### src/rtl/sat_counter.sv
// Saturating / wrapping up-down counter with an inclusive runtime limit.
// Define SAT_COUNTER_STICKY_EN to build in the sticky blocked-step flag.
module sat_counter #(
   parameter int              WIDTH = 8,
   parameter longint unsigned STEP  = 1
) (
   input  logic             i_clk,
   input  logic             i_rstn,
   input  logic             i_en,
   input  logic             i_up,
   input  logic             i_mode,
   input  logic [WIDTH-1:0] i_limit,
   input  logic             i_load,
   input  logic [WIDTH-1:0] i_load_val,
   input  logic             i_clr_sticky,
   output logic [WIDTH-1:0] o_count,
   output logic             o_full,
   output logic             o_empty,
   output logic             o_wrap,
   output logic             o_sticky_sat
);

   localparam logic [WIDTH:0] STEP_X = (WIDTH+1)'(STEP);

   logic [WIDTH-1:0] count_q, count_d;
   logic             wrap_q, wrap_d;
   logic             blocked;
   logic [WIDTH:0]   count_x, limit_x, sum_x, diff_x;

   assign count_x = {1'b0, count_q};
   assign limit_x = {1'b0, i_limit};
   assign sum_x   = count_x + STEP_X;
   // Borrow out of the extra top bit marks count < STEP.
   assign diff_x  = count_x - STEP_X;

   assign o_full  = (count_q == i_limit);
   assign o_empty = (count_q == '0);
   assign o_count = count_q;
   assign o_wrap  = wrap_q;

   always_comb begin
      count_d = count_q;
      wrap_d  = 1'b0;
      blocked = 1'b0;
      if (i_load) begin
         count_d = (i_load_val > i_limit) ? i_limit : i_load_val;
      end else if (count_q > i_limit) begin
         count_d = i_limit;
      end else if (i_en) begin
         if (i_up) begin
            blocked = !i_mode && o_full;
            if (sum_x > limit_x) begin
               if (i_mode) begin
                  count_d = '0;
                  wrap_d  = 1'b1;
               end else begin
                  count_d = i_limit;
               end
            end else begin
               count_d = sum_x[WIDTH-1:0];
            end
         end else begin
            blocked = !i_mode && o_empty;
            if (diff_x[WIDTH]) begin
               if (i_mode) begin
                  count_d = i_limit;
                  wrap_d  = 1'b1;
               end else begin
                  count_d = '0;
               end
            end else begin
               count_d = diff_x[WIDTH-1:0];
            end
         end
      end
   end

   always_ff @(posedge i_clk) begin
      if (!i_rstn) begin
         count_q <= '0;
         wrap_q  <= 1'b0;
      end else begin
         count_q <= count_d;
         wrap_q  <= wrap_d;
      end
   end

`ifdef SAT_COUNTER_STICKY_EN
   logic sticky_q, sticky_d;

   always_comb begin
      sticky_d = sticky_q;
      if (blocked)           sticky_d = 1'b1;
      else if (i_clr_sticky) sticky_d = 1'b0;
   end

   always_ff @(posedge i_clk) begin
      if (!i_rstn) sticky_q <= 1'b0;
      else         sticky_q <= sticky_d;
   end

   assign o_sticky_sat = sticky_q;
`else
   logic unused_sticky;
   assign unused_sticky = i_clr_sticky ^ blocked;
   assign o_sticky_sat  = 1'b0;
`endif

endmodule

### config.mk
export PLATFORM = ihp-sg13g2
export DESIGN_NAME = sat_counter
export DESIGN_NICKNAME = d
export VERILOG_FILES = /design/src/rtl/sat_counter.sv
export SDC_FILE = /design/constraint.sdc
export NUM_CORES = 1
export LEC_CHECK = 0
export BUFFER_PORTS_ARGS = -buffer_cell sg13g2_buf_2
export CORE_MARGIN = 20
export CORE_UTILIZATION = 55
export DETAILED_ROUTE_END_ITERATION = 7
export PLACE_DENSITY = 0.78
export SETUP_SLACK_MARGIN = 0.05
export SKIP_CTS_REPAIR_TIMING = 1
export SYNTH_ARGS = -nofsm -noshare
export SYNTH_HDL_FRONTEND = slang
export SYNTH_SLANG_ARGS = --single-unit
### constraint.sdc
create_clock -name i_clk -period 2.39 [get_ports i_clk]
set_input_delay 0.5975 -clock i_clk [delete_from_list [all_inputs] [get_ports i_clk]]
set_output_delay 0.5975 -clock i_clk [all_outputs]
set_load 0.03 [all_outputs]
==> impl_metrics.env <==
export IMPL_crit_type="in2reg"
export IMPL_yosysUniqueCellTypes=32
export IMPL_grt_pass1_vias=1808
export IMPL_p_int_w=0.000401
export IMPL_layout_common_cells="buf_2, inv_1, o21ai_1"
export IMPL_dieArea_um2=12300
export IMPL_clkTransAtPathRegs_ps=50
export IMPL_rsz0062_at_grt="false"
export IMPL_antenna_found_initial=0
export IMPL_path_max_fanout=7
export IMPL_pwr_share_comb_pct=49.0
export IMPL_cts_buffers_inserted=3
export IMPL_yosysWarnings=1
export IMPL_utilization_pct=65.1
export IMPL_synthCells=243
export IMPL_start_kind="input pin"
export IMPL_drive_above_1_share_pct=13.4
export IMPL_cts_tree="done"
export IMPL_grt_util_metal2_pct=18.9
export IMPL_die_y_um=111
export IMPL_ir_drop_uv=3860
export IMPL_syn2layout_area_growth_pct=12.6
export IMPL_switchingPower_w=0.000244
export IMPL_hold_class="reg2reg"
export IMPL_critical_path_endpoint_type="flop"
export IMPL_globalRouteTotalUtil_pct=7.57
export IMPL_cpLargestDelayFamily="simple AND/OR/NAND/NOR gates"
export IMPL_timing_critical_path_buf_inv=2
export IMPL_use_metal4_pct=0.157
export IMPL_maxSlewHeadroom_pct=88.2
export IMPL_clk_latency_ps=180
export IMPL_drt_iter0_drc=178
export IMPL_via_per_inst=6.31
export IMPL_switching_share_pct=37.8
export IMPL_clock_path_buffers=2
export IMPL_fin_worst_skew_ps=11.3
export IMPL_drv_fanout=0
export IMPL_post_route_period_util_pct=86.9
export IMPL_status="completed"
export IMPL_final_common_cell="buf_2"
export IMPL_power_density_nw_per_um2=207
export IMPL_maxCapViolCount=0
export IMPL_min_period_ps=2080
export IMPL_clockRootBuffer="buf_4"
export IMPL_drc=0
export IMPL_dr_pass1_iters=4
export IMPL_power_leakage_nw=111
export IMPL_io_pins=35
export IMPL_totalWireLength_um=6580
export IMPL_num_vias=1842
export IMPL_place_detailed_hpwl_um=5580
export IMPL_required_ps=2430
export IMPL_final_hold_violation_count=0
export IMPL_r2r_slack_ps=530
export IMPL_seqPwrFrac_pct=37.4
export IMPL_finalSetupViolations=0
export IMPL_synthesis_area_um2=2770
export IMPL_grt_busiest_layer="Metal2"
export IMPL_nNetsFinal=316
export IMPL_n_tap_cell=0
export IMPL_tightest_slew_ps=296
export IMPL_rows=18
export IMPL_grt_ovfl_total=0
export IMPL_core_area_um2=4800
export IMPL_initial_core_util_pct=57.8
export IMPL_port_buffers=32
export IMPL_die_w_um=111
export IMPL_critical_path_max_stage_delay_ps=260
export IMPL_synth_seq_cells=9
export IMPL_ant_nets=0
export IMPL_routabilityCongestion=0.508
export IMPL_grt_max_degree=9
export IMPL_max_freq_mhz=482
export IMPL_crit_chain="buf_2 -> xnor2_1 -> nand4_1 -> or3_1 -> a22oi_1 -> buf_1 -> nand3b_1 -> nand4_1 -> a22oi_1 -> a221oi_1"
export IMPL_grt_pass1_wl_um=10600
export IMPL_fin_setup_tns_ps=0
export IMPL_clock_sinks=9
export IMPL_htree_levels=1
export IMPL_cpMaxStageDelayCell="a22oi_1"
export IMPL_use_metal3_pct=12.1
export IMPL_pwr_share_clk_pct=13.6
export IMPL_finalMaxSlewViolations=0
export IMPL_crit_arrival_ps=2110
export IMPL_avgRoutedWirePerCell_um=22.5
export IMPL_yosysSeqAreaShare_pct=15.9
export IMPL_diodes=0
export IMPL_fillers=305
export IMPL_synth_area_per_cell_um2=11.4
==> through the flow <==
stage / instance area, µm² / power (W) / worst slack, ps / std cells / hold WS, ps
global route: 3120 / 0.000686 / 179 / 292 / 460
detailed placement: 3080 / 0.000555 / 164 / 288 / 423
finish: 3120 / 0.000645 / 313 / 292 / 423
CTS: 3120 / 0.000644 / 353 / 292 / 434
floorplan: 2830 / 0.000478 / 411 / 251 / 438
global placement: 3080 / 0.000552 / 196 / 288 / 423
==> worst register-to-register path, stage delays in order, from the launching register on <==
cell      delay (ps)
dfrbpq_1         270
xnor2_1          130
nand4_1          180
or3_1            220
a22oi_1          260
buf_1            190
nand3b_1         100
nand4_1          140
a22oi_1          120
a221oi_1         110
==> final cells by class <==
type	count	area, µm²	area share [%]
multi-input combinational	192	1990	63.8
sequential	9	441	14.1
timing repair buffer	50	423	13.5
inverter	27	147	4.70
tie	10	72.6	2.32
clock buffer	3	43.5	1.39
clock inverter	1	5.44	0.174
==> cells by family (layout without fill, tap and decap cells) <==
family                    Yosys count  count (layout)  share of synthesized area (%)
other                               2              10                          0.523
DFF                                 9               9                           15.9
and+or+nand+nor                   107             107                           35.1
xor gates and xnor gates           15              15                           7.85
buffers and inverters              40              81                           11.8
muxes                               5               5                           3.27
AOI/OAI and AO/OA                  65              65                           25.6
==> path summary, 6_finish.rpt <==
kind / cells past startpoint / start / end
worst max-delay path: 10 / i_limit[4] / o_count[4]$_SDFFE_PN0P_
worst min-delay path: 2 / o_count[2]$_SDFFE_PN0P_ / o_count[2]$_SDFFE_PN0P_
worst max register to register: 9 / o_count[4]$_SDFFE_PN0P_ / o_count[4]$_SDFFE_PN0P_
worst min register to register: 2 / o_count[2]$_SDFFE_PN0P_ / o_count[2]$_SDFFE_PN0P_
==> cells in the mapped netlist <==
master     n  area [µm²]
tielo      1        7.26
a21oi_1   14         127
o21ai_1   23         209
and3_1     1        12.7
and4_1     1        14.5
buf_1      4        29.0
nor4_1     3        32.7
buf_2      3        27.2
nor2b_1    9        81.6
a221oi_1  17         247
nand3_1   10        90.7
xor2_1     1        14.5
buf_4      2        29.0
nor3_1     7        63.5
nand2b_1  18         163
nor2_1    15         109
and2_1     2        18.1
nand3b_1   2        25.4
nor4_2     1        21.8
tiehi      1        7.26
xnor2_1   14         203
inv_1     27         147
dfrbpq_1   9         441
nand2_1   22         160
a21o_1     4        50.8
nand2b_2   1        14.5
nand4_1   12         131
or3_1      2        25.4
mux2_1     5        90.7
a22oi_1    7        75.9
buf_8      4        94.3
nor2_2     1        10.9
==> registers in the layout (all words and copies together) (netlist names) <==
signal / cells
o_count: 8
o_wrap: 1
==> power by group through the flow <==
stage                     logic [W]  clock network (W)  registers (W)
after floorplan            0.000222                  0       0.000255
after global placement     0.000308                  0       0.000244
after detailed placement   0.000311                  0       0.000244
after CTS                  0.000313          0.0000892       0.000242
after global routing       0.000346          0.0000965       0.000244
final                      0.000317          0.0000876       0.000241
==> metal layers <==
layer | vias up | wire length, µm
Metal4 | 0 | 316
Metal3 | 55 | 3190
Metal5 | - | 0
Metal2 | 830 | 3080
Metal1 | 957 | -
Note: power is estimated with default switching activity, not from simulation.
